<file path="src/rtl/cpu_pkg.sv">
// Shared RV32I definitions for the fetch/decode slice: base opcodes,
// fetch FSM encoding and the NOP word substituted on a fetch timeout.
package cpu_pkg;

   localparam logic [6:0] OP_LUI    = 7'b0110111;
   localparam logic [6:0] OP_AUIPC  = 7'b0010111;
   localparam logic [6:0] OP_JAL    = 7'b1101111;
   localparam logic [6:0] OP_JALR   = 7'b1100111;
   localparam logic [6:0] OP_BRANCH = 7'b1100011;
   localparam logic [6:0] OP_LOAD   = 7'b0000011;
   localparam logic [6:0] OP_STORE  = 7'b0100011;
   localparam logic [6:0] OP_IMM    = 7'b0010011;
   localparam logic [6:0] OP_OP     = 7'b0110011;
   localparam logic [6:0] OP_FENCE  = 7'b0001111;
   localparam logic [6:0] OP_SYSTEM = 7'b1110011;

   localparam logic [31:0] NOP_INSTR = 32'h0000_0013;

   typedef enum logic [2:0] {
      S_IDLE   = 3'd0,
      S_REQ    = 3'd1,
      S_WAIT   = 3'd2,
      S_DECODE = 3'd3,
      S_HOLD   = 3'd4
   } fetch_state_t;

endpackage

</file>
<file path="src/rtl/cpu_fetch_decode_if.sv">
// Instruction-memory read port: req/ready request phase, rvalid data phase.
interface cpu_fetch_decode_if #(
   parameter int XLEN = 32
);
   logic            imem_req;
   logic [XLEN-1:0] imem_addr;
   logic            imem_ready;
   logic            imem_rvalid;
   logic [31:0]     imem_rdata;

   modport master (
      output imem_req, imem_addr,
      input  imem_ready, imem_rvalid, imem_rdata
   );

   modport slave (
      input  imem_req, imem_addr,
      output imem_ready, imem_rvalid, imem_rdata
   );
endinterface

</file>
<file path="src/rtl/cpu_imm_gen.sv">
// Combinational RV32I control-flow classifier and PC-offset generator.
module cpu_imm_gen
   import cpu_pkg::*;
#(
   parameter int XLEN = 32
) (
   input  logic [31:0]     i_instr,
   output logic            o_branch,
   output logic            o_jal,
   output logic            o_jalr,
   output logic            o_illegal,
   output logic [XLEN-1:0] o_offset
);

   logic [6:0] w_op;
   assign w_op = i_instr[6:0];

   always_comb begin
      o_branch  = 1'b0;
      o_jal     = 1'b0;
      o_jalr    = 1'b0;
      o_illegal = 1'b0;
      o_offset  = '0;
      unique case (w_op)
         OP_BRANCH: begin
            o_branch = 1'b1;
            o_offset = {{(XLEN-12){i_instr[31]}}, i_instr[7],
                        i_instr[30:25], i_instr[11:8], 1'b0};
         end
         OP_JAL: begin
            o_jal    = 1'b1;
            o_offset = {{(XLEN-20){i_instr[31]}}, i_instr[19:12],
                        i_instr[20], i_instr[30:21], 1'b0};
         end
         // a JALR opcode with nonzero funct3 is not a jump
         OP_JALR: begin
            if (i_instr[14:12] == 3'b000) begin
               o_jalr   = 1'b1;
               o_offset = {{(XLEN-12){i_instr[31]}}, i_instr[31:20]};
            end
         end
         OP_LUI, OP_AUIPC, OP_LOAD, OP_STORE,
         OP_IMM, OP_OP, OP_FENCE, OP_SYSTEM: ;
         default: o_illegal = 1'b1;
      endcase
   end

endmodule

</file>
<file path="src/rtl/cpu_fetch_decode.sv">
// Fetch/decode stage feeding the multicycle PC unit.
// Optional rvalid watchdog: define FETCH_TIMEOUT_EN.
module cpu_fetch_decode
   import cpu_pkg::*;
#(
   parameter int XLEN = 32
`ifdef FETCH_TIMEOUT_EN
   , parameter int TIMEOUT_CYCLES = 16
`endif
) (
   input  logic            clk,
   input  logic            reset,
   input  logic            start,
   input  logic            flush,
   input  logic [XLEN-1:0] pc,
   cpu_fetch_decode_if.master imem,
   output logic [31:0]     instr,
   output logic            decode_valid,
   output logic            branch,
   output logic            jal,
   output logic            jalr,
   output logic [XLEN-1:0] offset,
   output logic [4:0]      rs1,
   output logic [4:0]      rs2,
   output logic [4:0]      rd,
   output logic [2:0]      funct3,
   output logic            misaligned,
   output logic            illegal
`ifdef FETCH_TIMEOUT_EN
   , output logic          fetch_timeout
`endif
);

   fetch_state_t    r_state;
   logic [XLEN-1:0] r_addr;
   logic [31:0]     r_instr;
   logic            r_dv, r_mis, r_ill;
   logic            r_br, r_jal, r_jalr;
   logic [XLEN-1:0] r_off;
   logic [4:0]      r_rs1, r_rs2, r_rd;
   logic [2:0]      r_f3;
   logic            w_br, w_jal, w_jalr, w_ill;
   logic [XLEN-1:0] w_off;

`ifdef FETCH_TIMEOUT_EN
   localparam int CW = $clog2(TIMEOUT_CYCLES + 1);
   logic [CW-1:0] r_cnt;
   logic          r_to;
   logic          w_expire;
   assign w_expire      = (r_cnt == CW'(TIMEOUT_CYCLES - 1));
   assign fetch_timeout = r_to;
`endif

   cpu_imm_gen #(.XLEN(XLEN)) u_imm (
      .i_instr   (r_instr),
      .o_branch  (w_br),
      .o_jal     (w_jal),
      .o_jalr    (w_jalr),
      .o_illegal (w_ill),
      .o_offset  (w_off)
   );

   always_ff @(posedge clk) begin
      if (reset) begin
         r_state <= S_IDLE;
         r_addr  <= '0;
         r_instr <= '0;
         r_dv    <= 1'b0;
         r_mis   <= 1'b0;
         r_ill   <= 1'b0;
         r_br    <= 1'b0;
         r_jal   <= 1'b0;
         r_jalr  <= 1'b0;
         r_off   <= '0;
         r_rs1   <= '0;
         r_rs2   <= '0;
         r_rd    <= '0;
         r_f3    <= '0;
`ifdef FETCH_TIMEOUT_EN
         r_cnt   <= '0;
         r_to    <= 1'b0;
`endif
      end else if (flush) begin
         r_state <= S_IDLE;
         r_dv    <= 1'b0;
`ifdef FETCH_TIMEOUT_EN
         r_to    <= 1'b0;
`endif
      end else begin
         unique case (r_state)
            S_IDLE, S_HOLD: begin
               if (start) begin
                  r_addr <= pc;
                  r_dv   <= 1'b0;
                  r_mis  <= 1'b0;
`ifdef FETCH_TIMEOUT_EN
                  r_cnt  <= '0;
                  r_to   <= 1'b0;
`endif
                  // misaligned pc never reaches memory
                  if (pc[1:0] != 2'b00) begin
                     r_state <= S_HOLD;
                     r_dv    <= 1'b1;
                     r_mis   <= 1'b1;
                     r_br    <= 1'b0;
                     r_jal   <= 1'b0;
                     r_jalr  <= 1'b0;
                     r_ill   <= 1'b0;
                     r_off   <= '0;
                  end else begin
                     r_state <= S_REQ;
                  end
               end
            end
            S_REQ: begin
`ifdef FETCH_TIMEOUT_EN
               r_cnt <= r_cnt + 1'b1;
               if (w_expire) begin
                  r_instr <= NOP_INSTR;
                  r_to    <= 1'b1;
                  r_state <= S_DECODE;
               end else
`endif
               if (imem.imem_ready) r_state <= S_WAIT;
            end
            S_WAIT: begin
`ifdef FETCH_TIMEOUT_EN
               r_cnt <= r_cnt + 1'b1;
`endif
               if (imem.imem_rvalid) begin
                  r_instr <= imem.imem_rdata;
                  r_state <= S_DECODE;
               end
`ifdef FETCH_TIMEOUT_EN
               else if (w_expire) begin
                  r_instr <= NOP_INSTR;
                  r_to    <= 1'b1;
                  r_state <= S_DECODE;
               end
`endif
            end
            S_DECODE: begin
               r_br    <= w_br;
               r_jal   <= w_jal;
               r_jalr  <= w_jalr;
               r_ill   <= w_ill;
               r_off   <= w_off;
               r_rs1   <= r_instr[19:15];
               r_rs2   <= r_instr[24:20];
               r_rd    <= r_instr[11:7];
               r_f3    <= r_instr[14:12];
               r_dv    <= 1'b1;
               r_state <= S_HOLD;
            end
            default: r_state <= S_IDLE;
         endcase
      end
   end

   assign imem.imem_req  = (r_state == S_REQ);
   assign imem.imem_addr = r_addr;
   assign instr          = r_instr;
   assign decode_valid   = r_dv;
   assign branch         = r_br;
   assign jal            = r_jal;
   assign jalr           = r_jalr;
   assign offset         = r_off;
   assign rs1            = r_rs1;
   assign rs2            = r_rs2;
   assign rd             = r_rd;
   assign funct3         = r_f3;
   assign misaligned     = r_mis;
   assign illegal        = r_ill;

endmodule

</file>
<file path="src/flat_wrapper.sv">
// flat-port wrapper written by rule: the top's interface ports become plain ports
module cpu_fetch_decode_flat import cpu_pkg::*;
#(
   parameter int XLEN = 32

)
  (clk, reset, start, flush, pc, instr, decode_valid, branch, jal, jalr, offset, rs1, rs2, rd, funct3, misaligned, illegal, imem_imem_req, imem_imem_addr, imem_imem_ready, imem_imem_rvalid, imem_imem_rdata);
  cpu_fetch_decode_if #(.XLEN(XLEN)) imem_i ();
  input  logic clk;
  input  logic reset;
  input  logic start;
  input  logic flush;
  input  logic [XLEN-1:0] pc;
  output logic [31:0] instr;
  output logic decode_valid;
  output logic branch;
  output logic jal;
  output logic jalr;
  output logic [XLEN-1:0] offset;
  output logic [4:0] rs1;
  output logic [4:0] rs2;
  output logic [4:0] rd;
  output logic [2:0] funct3;
  output logic misaligned;
  output logic illegal;
  output wire logic [$bits(imem_i.imem_req)-1:0] imem_imem_req;
  output wire logic [$bits(imem_i.imem_addr)-1:0] imem_imem_addr;
  input wire logic [$bits(imem_i.imem_ready)-1:0] imem_imem_ready;
  input wire logic [$bits(imem_i.imem_rvalid)-1:0] imem_imem_rvalid;
  input wire logic [$bits(imem_i.imem_rdata)-1:0] imem_imem_rdata;
  assign imem_imem_req = imem_i.imem_req;
  assign imem_imem_addr = imem_i.imem_addr;
  assign imem_i.imem_ready = imem_imem_ready;
  assign imem_i.imem_rvalid = imem_imem_rvalid;
  assign imem_i.imem_rdata = imem_imem_rdata;
  cpu_fetch_decode #(.XLEN(XLEN)) u_core (.clk(clk), .reset(reset), .start(start), .flush(flush), .pc(pc), .imem(imem_i), .instr(instr), .decode_valid(decode_valid), .branch(branch), .jal(jal), .jalr(jalr), .offset(offset), .rs1(rs1), .rs2(rs2), .rd(rd), .funct3(funct3), .misaligned(misaligned), .illegal(illegal));
endmodule
</file>
<file path="config.mk">
export PLATFORM = asap7
export DESIGN_NAME = cpu_fetch_decode_flat
export DESIGN_NICKNAME = d
export VERILOG_FILES = /design/src/rtl/cpu_pkg.sv /design/src/rtl/cpu_fetch_decode_if.sv /design/src/rtl/cpu_imm_gen.sv /design/src/rtl/cpu_fetch_decode.sv /design/src/flat_wrapper.sv
export SDC_FILE = /design/constraint.sdc
export NUM_CORES = 1
export LEC_CHECK = 0
export BUFFER_PORTS_ARGS = -buffer_cell BUFx2_ASAP7_75t_R
export CAP_MARGIN = 20
export CELL_PAD_IN_SITES_DETAIL_PLACEMENT = 1
export CELL_PAD_IN_SITES_GLOBAL_PLACEMENT = 1
export CORE_MARGIN = 2.5
export CORE_UTILIZATION = 35
export CORNER = WC
export DETAILED_ROUTE_END_ITERATION = 6
export GPL_TIMING_DRIVEN = 0
export PLACE_DENSITY = 0.8
export RECOVER_POWER = 100
export SYNTH_ARGS = -nofsm -noshare
export SYNTH_HDL_FRONTEND = slang
export SYNTH_SLANG_ARGS = --single-unit
</file>
<file path="constraint.sdc">
# times in ps, capacitances in fF
create_clock -name clk -period 970 [get_ports clk]
set_input_delay 194 -clock clk [delete_from_list [all_inputs] [get_ports clk]]
set_output_delay 194 -clock clk [all_outputs]
set_load 1 [all_outputs]
</file>
==> results of run 1 <==
[path summary, 6_finish.rpt]
| check | start | to | slack, ps | cells past startpoint |
|---|---|---|---|---|
| hold / removal | u_core.jalr | u_core.jalr | 76 | 1 |
| setup / recovery | u_core.offset[30] | offset[28] | 432 | 3 |
| setup reg to reg | u_core.r_state[1] | u_core.offset[10] | 462 | 8 |
| hold reg to reg | u_core.jalr | u_core.jalr | 76 | 1 |
[where the power goes]
part	internal, uW	switching, uW
Combinational	11.4	9.07
Sequential	110	1.61
Clock	26.1	41.7
[critical path, stage by stage (launching register included)]
cell and delay, ps:
DFFHQNx1 98, INVx1 65, BUFx2 49, BUFx2 29
[final cells by class]
cell class	count	area [um2]	share of cell area
clock buffers	10	1.36	0.0141
inverters	117	5.12	0.0533
multi-input cells	273	28.8	0.300
plain buffers	131	9.59	0.0999
flip-flops and latches	112	32.7	0.340
repair buffers	190	13.9	0.144
clock inverters	6	1.56	0.0162
well taps	108	3.15	0.0328
[logic make-up after synthesis]
family | synth area share
flip-flops | 0.423
AO/OA/AOI/OAI | 0.220
buffers and inverters | 0.203
AND/OR/NAND/NOR | 0.154
[layout by cell type (no fill, tap or decap)]
cell type	n
NAND2x1	68
AND2x2	3
OR5x1	2
OR4x1	1
INVx6	1
DFFHQNx1	112
INVx3	1
CKINVDCx6p67	2
OA21x2	22
OR2x2	24
AOI211x1	9
AO21x1	5
OR3x2	1
BUFx2	320
OA211x2	83
BUFx4	9
NOR2x1	4
OAI21x1	3
BUFx4f	1
OR3x1	21
CKINVDCx8	1
AND4x1	3
OA33x2	1
OA222x2	1
AND3x1	5
BUFx24	1
CKINVDCx10	1
NAND3x1	1
OAI22x1	16
INVx1	117
[through the flow]
step	cells	setup slack, ps	power, uW
finish	947	432	201
global route	947	412	207
CTS	947	425	203
detailed placement	931	430	139
global placement	931	431	138
floorplan	633	496	130
[routing by layer]
metal	up-vias	GRT usage	wire, um
M7	-	0	0
M6	0	0	0
M5	0	0.0387	215
M4	126	0.0491	309
M3	313	0.113	872
M2	2980	0.133	804
M1	2352	-	-
[sequential cells by signal (all words and copies together), names as in the netlist]
register	cells
u_core.rs2	5
u_core.imem.imem_addr	32
u_core.funct3	3
u_core.illegal	1
u_core.branch	1
u_core.decode_valid	1
u_core.r_state	3
u_core.jalr	1
u_core.jal	1
u_core.instr	32
u_core.misaligned	1
u_core.rs1	5
u_core.offset	21
u_core.rd	5
==> flow_summary.ini, run 1 <==
[status]
status = completed

[clock_network]
cts_hold_buf = 0
cts_tree = built
clk_pin_slew_ps = 55
ctsResizeCount = 0
cts.htree.levels = 3
cts_setup_buffers = 0
cts_root_buffer = BUFx4
cts_sinks = 112
cts_buffers = 9
clk_latency_ps = 103
clock_path_buffers = 2

[logic_synthesis]
yosys_warnings = 1
yosys.area.top_type = DFFHQNx1
netlist_instances = 633
ys_seq_elements = 112
synth_area_per_cell_um2 = 0.122
synth_ff_type = DFFHQNx1
syn_area_um2 = 77.1
async_reset_ff_frac = 0
synth_nets = 703
ys_types = 27
netlist_top_cells_area = DFFHQNx1 (42%), OA211x2 (13%), BUFx2 (10%)
yosysMostFrequentCell = INVx1
yosys.area.top_type_share = 0.423
yosysSeqAreaShare = 0.423
ys_top_cells_by_count = INVx1 (116), DFFHQNx1 (112), BUFx2 (108), OA211x2 (83), NAND2x1 (68)

[setup_path]
critPathRequiredTime_ps = 776
arrival_ps = 344
critPathMaxFanout = 12
critical_path_class = reg2out
end_kind = output port
critPathLaunchType = flop

[sta]
finalCritPeriodShare = 0.554
fin_skew_ps = 9.65
setup_violations = 0
holdWs_ps = 75.9
worst_pin_slew_ps = 110
tns_ps = 0
hold_viol = 0
rsz0062_at_grt = no
period_needed_ps = 538
max_freq_mhz = 1860
slew_headroom = 0.655
drv_slew = 0

[floorplanning]
die_area_um2 = 394
std_cell_rows = 54
initial_utilization = 0.358
fp.dieW_um = 19.8
coreArea_um2 = 216
die_y_um = 19.8
ios = 191

[global_route]
grt_usage = 0.0668
grt_pass1_vias = 5571
grt_pass1_wl_mm = 3.21
grt_max_degree = 22
grt.overflow.total = 0

[drt]
wire_per_inst_um = 2.33
first_iter_violations = 73
postRouteAntennaNets = 0
wl_mm = 2.20
dr.pass1.iters = 4
dr_total_vias = 5771
vias_per_cell = 6.09
drc = 0

[pwr]
p_leak_uw = 1.44
peakVddDrop_mv = 0.723
power.density_nw_per_um2 = 2090

[cells_and_area]
post-route-cell-area_um2 = 96.1
drive_gt1_frac = 0.563
area_growth_pct = 24.5
fin_nets = 904
final_util = 0.445
antenna_cells = 0
fillers = 1518

[placed_design]
hpwl_mm = 1.80
io_buffer_count = 190
place.gp.congestion = 0.529
dpl-instance-area_um2 = 94.1

[run]
max_cap_violations = 0

[worst_hold_path]
hold_path.class = reg2reg
No activity file was read; power rests on OpenSTA's default activity.
==> inputs of run 2 (changes only) <==
--- a/config.mk
+++ b/config.mk
@@ -14,7 +14,7 @@
 export CORNER = WC
 export DETAILED_ROUTE_END_ITERATION = 6
 export GPL_TIMING_DRIVEN = 0
-export PLACE_DENSITY = 0.8
+export PLACE_DENSITY = 0.83
 export RECOVER_POWER = 100
 export SYNTH_ARGS = -nofsm -noshare
 export SYNTH_HDL_FRONTEND = slang
==> constraint.sdc (replaced) <==
# times in ps, capacitances in fF
create_clock -name clk -period 460 [get_ports clk]
set_input_delay 92 -clock clk [delete_from_list [all_inputs] [get_ports clk]]
set_output_delay 92 -clock clk [all_outputs]
set_load 1 [all_outputs]
==> run 2 against run 1 <==
Cell count did not move. First-iteration DRC count rose by 89%. Global-route usage barely moved. Critical path depth increased by 3. Worst setup slack worse by 420 ps.
==> flow_summary.ini, run 2 (synthesis gave the netlist of run 1 again) <==
[clock_network]
clk_pin_slew_ps = 52
clock_path_buffers = 2
clk_latency_ps = 102
cts_buffers = 9
cts_root_buffer = BUFx4
cts_hold_buf = 0
cts_sinks = 112
cts_tree = built
cts_setup_buffers = 0
cts.htree.levels = 3

[pwr]
seqPwrFrac = 0.564
peakVddDrop_mv = 1.59
p_leak_uw = 1.47
power.total_uw = 416
swShare = 0.251
combPwrFrac = 0.108
p_switching_uw = 105
power.density_nw_per_um2 = 4330
internal-power_uw = 310
power_frac_clock = 0.328

[sta]
max_freq_mhz = 2230
finalCritPeriodShare = 0.977
tns_ps = 0
period_needed_ps = 449
rsz0062_at_grt = no
drv_slew = 0
slew_headroom = 0.657
hold_viol = 0
setup_violations = 0
worst_slack_ps = 10.7
fin_skew_ps = 8.83
worst_pin_slew_ps = 110

[setup_path]
cp_slowest_cell = DFFHQNx1
critPathRequiredTime_ps = 539
critPathMaxFanout = 9
cp_top_family = simple AND/OR/NAND/NOR gates
critical_path_class = reg2reg
cp_slowest_stage_delay_ps = 108
crit_chain = INVx1 -> OR4x1 -> OR3x2 -> OR2x2 -> BUFx3 -> OAI22x1
end_kind = flop
cp.depth = 6
critPathLaunchType = flop
r2r_slack_ps = 11
r2r_start = u_core.r_state[2]
reg2reg_to = u_core.offset[1]
r2r_cells = 6
arrival_ps = 528
critPathBufInv = 2

[placed_design]
hpwl_mm = 1.80
dp_slack_ps = 11.8
io_buffer_count = 190
dpl-instance-area_um2 = 94.1
place.gp.congestion = 0.523

[cells_and_area]
fin_nets = 904
layout.area.seq_um2 = 32.7
final_util = 0.446
layout_commonest_cell = BUFx2
antenna_cells = 0
final_cell_mix = BUFx2 (299), INVx1 (117), DFFHQNx1 (112)
drive_gt1_frac = 0.564
post-route-cell-area_um2 = 96.1
fillers = 1484
area_growth_pct = 24.6
multi_input_area_um2 = 28.8

[floorplanning]
fp.dieW_um = 19.8
coreArea_um2 = 216
die_y_um = 19.8
std_cell_rows = 54
die_area_um2 = 394
initial_utilization = 0.358
ios = 191

[status]
status = completed

[drt]
vias_per_cell = 6.18
dr_total_vias = 5850
postRouteAntennaNets = 0
wl_mm = 2.21
drc = 0
dr.pass1.iters = 4
wire_per_inst_um = 2.33
first_iter_violations = 138

[global_route]
grt_pass1_vias = 5631
grt.overflow.total = 0
grt_max_degree = 20
grt_pass1_wl_mm = 3.23
grt_usage = 0.0669

[worst_hold_path]
hold-path-cell-count = 2
hold_path.class = in2reg
min_from = flush
whs_endpoint = u_core.decode_valid

[run]
max_cap_violations = 0
==> run 2: changes by cell type in the layout (fill, tap and decap cells not counted), sizes merged <==
cell,delta
CKINVDC,-3
INV,+2
BUF,+1
==> run 2: what timing repair did <==
item	in CTS	in global routing
endpoints found under the hold margin	0	0
resized for setup	0	1
endpoints found under the setup margin	0	9
==> run 2: stage by stage <==
step / hold slack (ps) / cells
global route: 10.8 / 947
detailed placement: 77.0 / 931
global placement: 76.4 / 931
floorplan: 74.2 / 633
finish: 18.8 / 947
CTS: 14.0 / 947
==> run 2: routing by layer <==
layer	GRT usage	share of wire	wire (um)	up-vias
M1	-	-	-	2352
M2	0.133	0.37	809	3046
M3	0.113	0.40	884	327
M4	0.0507	0.14	319	123
M5	0.0376	0.089	197	2
M6	0	0	0	0
M7	0	0	0	-
==> run 2: final cells by class <==
cell class                      instances  area share
Multi-Input combinational cell        273       0.300
Buffer                                131       0.108
Timing Repair Buffer                  190       0.144
Sequential cell                       112       0.340
Clock buffer                           11      0.0153
Tap cell                              108      0.0328
Clock inverter                          5     0.00743
Inverter                              117      0.0532
==> run 2: worst register-to-register path, stage delays in order (launching register included) <==
cell,delay (ps)
DFFHQNx1,108
INVx1,42
OR4x1,85
OR3x2,86
OR2x2,47
BUFx3,36
OAI22x1,23
==> run 2: power by group through the flow <==
stage	Clock (uW)	Combinational (uW)	Sequential (uW)
6_report	136	45.2	235
4_1_cts	138	46.0	235
3_5_place_dp	0	45.7	245
2_1_floorplan	0	27.9	244
3_3_place_gp	0	45.5	245
5_1_grt	145	47.9	235
==> run 2: how the worst max path moves through the flow <==
stage	startpoint	to
final	u_core.r_state[2]	u_core.offset[1]
after global routing	u_core.r_state[2]	u_core.rs1[0]
after CTS	u_core.r_state[2]	u_core.rs1[0]
after detailed placement	u_core.r_state[2]	u_core.rs2[0]
after global placement	u_core.r_state[2]	u_core.rs2[0]
after floorplan	u_core.r_state[2]	u_core.offset[30]
==> inputs of run 3 (changes only) <==
--- a/config.mk
+++ b/config.mk
@@ -14,7 +14,7 @@
 export CORNER = WC
 export DETAILED_ROUTE_END_ITERATION = 6
 export GPL_TIMING_DRIVEN = 0
-export PLACE_DENSITY = 0.83
+export PLACE_DENSITY = 0.8
 export RECOVER_POWER = 100
 export SYNTH_ARGS = -nofsm -noshare
 export SYNTH_HDL_FRONTEND = slang
==> constraint.sdc (replaced) <==
# times in ps, capacitances in fF
create_clock -name clk -period 435 [get_ports clk]
set_input_delay 87 -clock clk [delete_from_list [all_inputs] [get_ports clk]]
set_output_delay 87 -clock clk [all_outputs]
set_load 1 [all_outputs]
==> run 3 against run 2 <==
Non-clock buffer count increased by 8. Clock skew is 0.82 ps higher. Register-to-register slack got worse by 2 ps. Combinational power grew 7.1%. Die area stayed put. Largest power group unchanged. Sequential share of layout area fell by 0.56 points. Sequential cell count unchanged. Hold slack worse by 10 ps. Routed wire length is 0.18% higher.
==> flow_summary.ini, run 3 (synthesis gave the netlist of run 1 again) <==
[global_route]
grt_pass1_wl_mm = 3.21
grt_pass1_vias = 5578
grt.overflow.total = 0
grt_max_degree = 22
grt_usage = 0.0669
grt_util_m2 = 0.133
grt_use_m4 = 0.0491
busiest_layer = M2
grt_use_m3 = 0.113

[cells_and_area]
final_cell_mix = BUFx2 (305), INVx1 (115), DFFHQNx1 (112)
layout.area.seq_um2 = 32.7
final_util = 0.453
fin_nets = 912
fillers = 1523
layout_commonest_cell = BUFx2
multi_input_area_um2 = 28.8
area_growth_pct = 26.7
antenna_cells = 0
drive_gt1_frac = 0.570

[setup_path]
cp_slowest_stage_delay_ps = 111
critical_path_class = reg2reg
crit_chain = INVx2 -> OR3x1 -> OR3x2 -> OR2x2 -> BUFx6f -> OAI22x1
critPathRequiredTime_ps = 515
critPathLaunchType = flop
critPathMaxFanout = 9
end_kind = flop
cp_slowest_cell = DFFHQNx1
arrival_ps = 506

[pwr]
seqPwrFrac = 0.554
peakVddDrop_mv = 1.61
p_switching_uw = 117
power.density_nw_per_um2 = 4590
swShare = 0.262
p_leak_uw = 1.50
internal-power_uw = 329
power_frac_clock = 0.338
combPwrFrac = 0.108

[sta]
period_needed_ps = 426
setup_violations = 0
finalCritPeriodShare = 0.979
drv_slew = 0
holdWs_ps = 8.79
rsz0062_at_grt = no
fin_skew_ps = 9.66
hold_viol = 0
worst_pin_slew_ps = 111
max_freq_mhz = 2350
slew_headroom = 0.653

[clock_network]
clk_latency_ps = 103
cts_tree = built
clock_path_buffers = 2
cts_hold_buf = 0
cts_buffers = 9
cts.htree.levels = 3
cts_sinks = 112
cts_root_buffer = BUFx4
clk_pin_slew_ps = 56

[floorplanning]
initial_utilization = 0.358
std_cell_rows = 54
ios = 191
fp.dieW_um = 19.8
coreArea_um2 = 216
die_y_um = 19.8
die_area_um2 = 394

[run]
max_cap_violations = 0

[drt]
dr_total_vias = 5815
vias_per_cell = 6.09
wire_per_inst_um = 2.32
first_iter_violations = 82
wl_mm = 2.22
postRouteAntennaNets = 0
dr.pass1.iters = 3
drc = 0

[placed_design]
io_buffer_count = 190
hpwl_mm = 1.80
place.gp.congestion = 0.529

[status]
status = completed

[worst_hold_path]
hold_path.class = in2reg
-- run 3: changes by cell type in the layout (fill, tap and decap cells not counted), sizes merged --
cell and change:
INV -2, BUF +7, CKINVDC +3
-- run 3: cell type report --
type / instances / area share
inverters: 117 / 0.0527
multi-input cells: 273 / 0.295
repair buffers: 198 / 0.148
well taps: 108 / 0.0322
plain buffers: 131 / 0.109
clock inverters: 6 / 0.0160
clock buffers: 10 / 0.0139
flip-flops and latches: 112 / 0.334
-- run 3: final timing paths --
check / start / to / slack, ps / depth (start not counted)
worst max-delay path: u_core.instr[4] / u_core.offset[11] / 9 / 6
worst min-delay path: flush / u_core.decode_valid / 9 / 2
worst max register to register: u_core.instr[4] / u_core.offset[11] / 9 / 6
worst min register to register: u_core.jalr / u_core.jalr / 76 / 1
-- run 3: repair_timing --
action | CTS | global route
setup endpoints to repair | 40 | 43
setup buffers | 1 | 7
resized for setup | 3 | 3
-- run 3: through the flow --
step	total power, uW	setup TNS (ps)	worst slack [ps]	area, um2	instances
after floorplan	288	0	40.0	77.1	633
after global placement	307	-74.6	-9.47	94.1	931
after detailed placement	307	-79.4	-9.72	94.1	931
after CTS	452	0	0.859	97.2	948
after global routing	462	0	0.0602	97.7	955
final	448	0	8.95	97.7	955
-- run 3: routing by layer --
metal | vias up | part of all wire | wire length, um
M4 | 126 | 0.14 | 314
M2 | 3014 | 0.36 | 808
M1 | 2368 | - | -
M3 | 307 | 0.40 | 877
M7 | - | 0 | 0
M5 | 0 | 0.097 | 215
M6 | 0 | 0 | 0
-- run 3: critical path, delay by kind of cell (launching register included) --
kind                   cells  cell delay, ps
AOI/OAI and AO/OA          1              20
buffers and inverters      2              54
and+or+nand+nor            3             215
DFF                        1             111
-- run 3: power by group through the flow --
stage | clock network, uW | registers (uW) | logic (uW)
floorplan | 0 | 258 | 29.5
global placement | 0 | 259 | 48.0
detailed placement | 0 | 259 | 48.3
CTS | 155 | 248 | 48.8
global route | 161 | 249 | 51.5
finish | 151 | 248 | 48.4
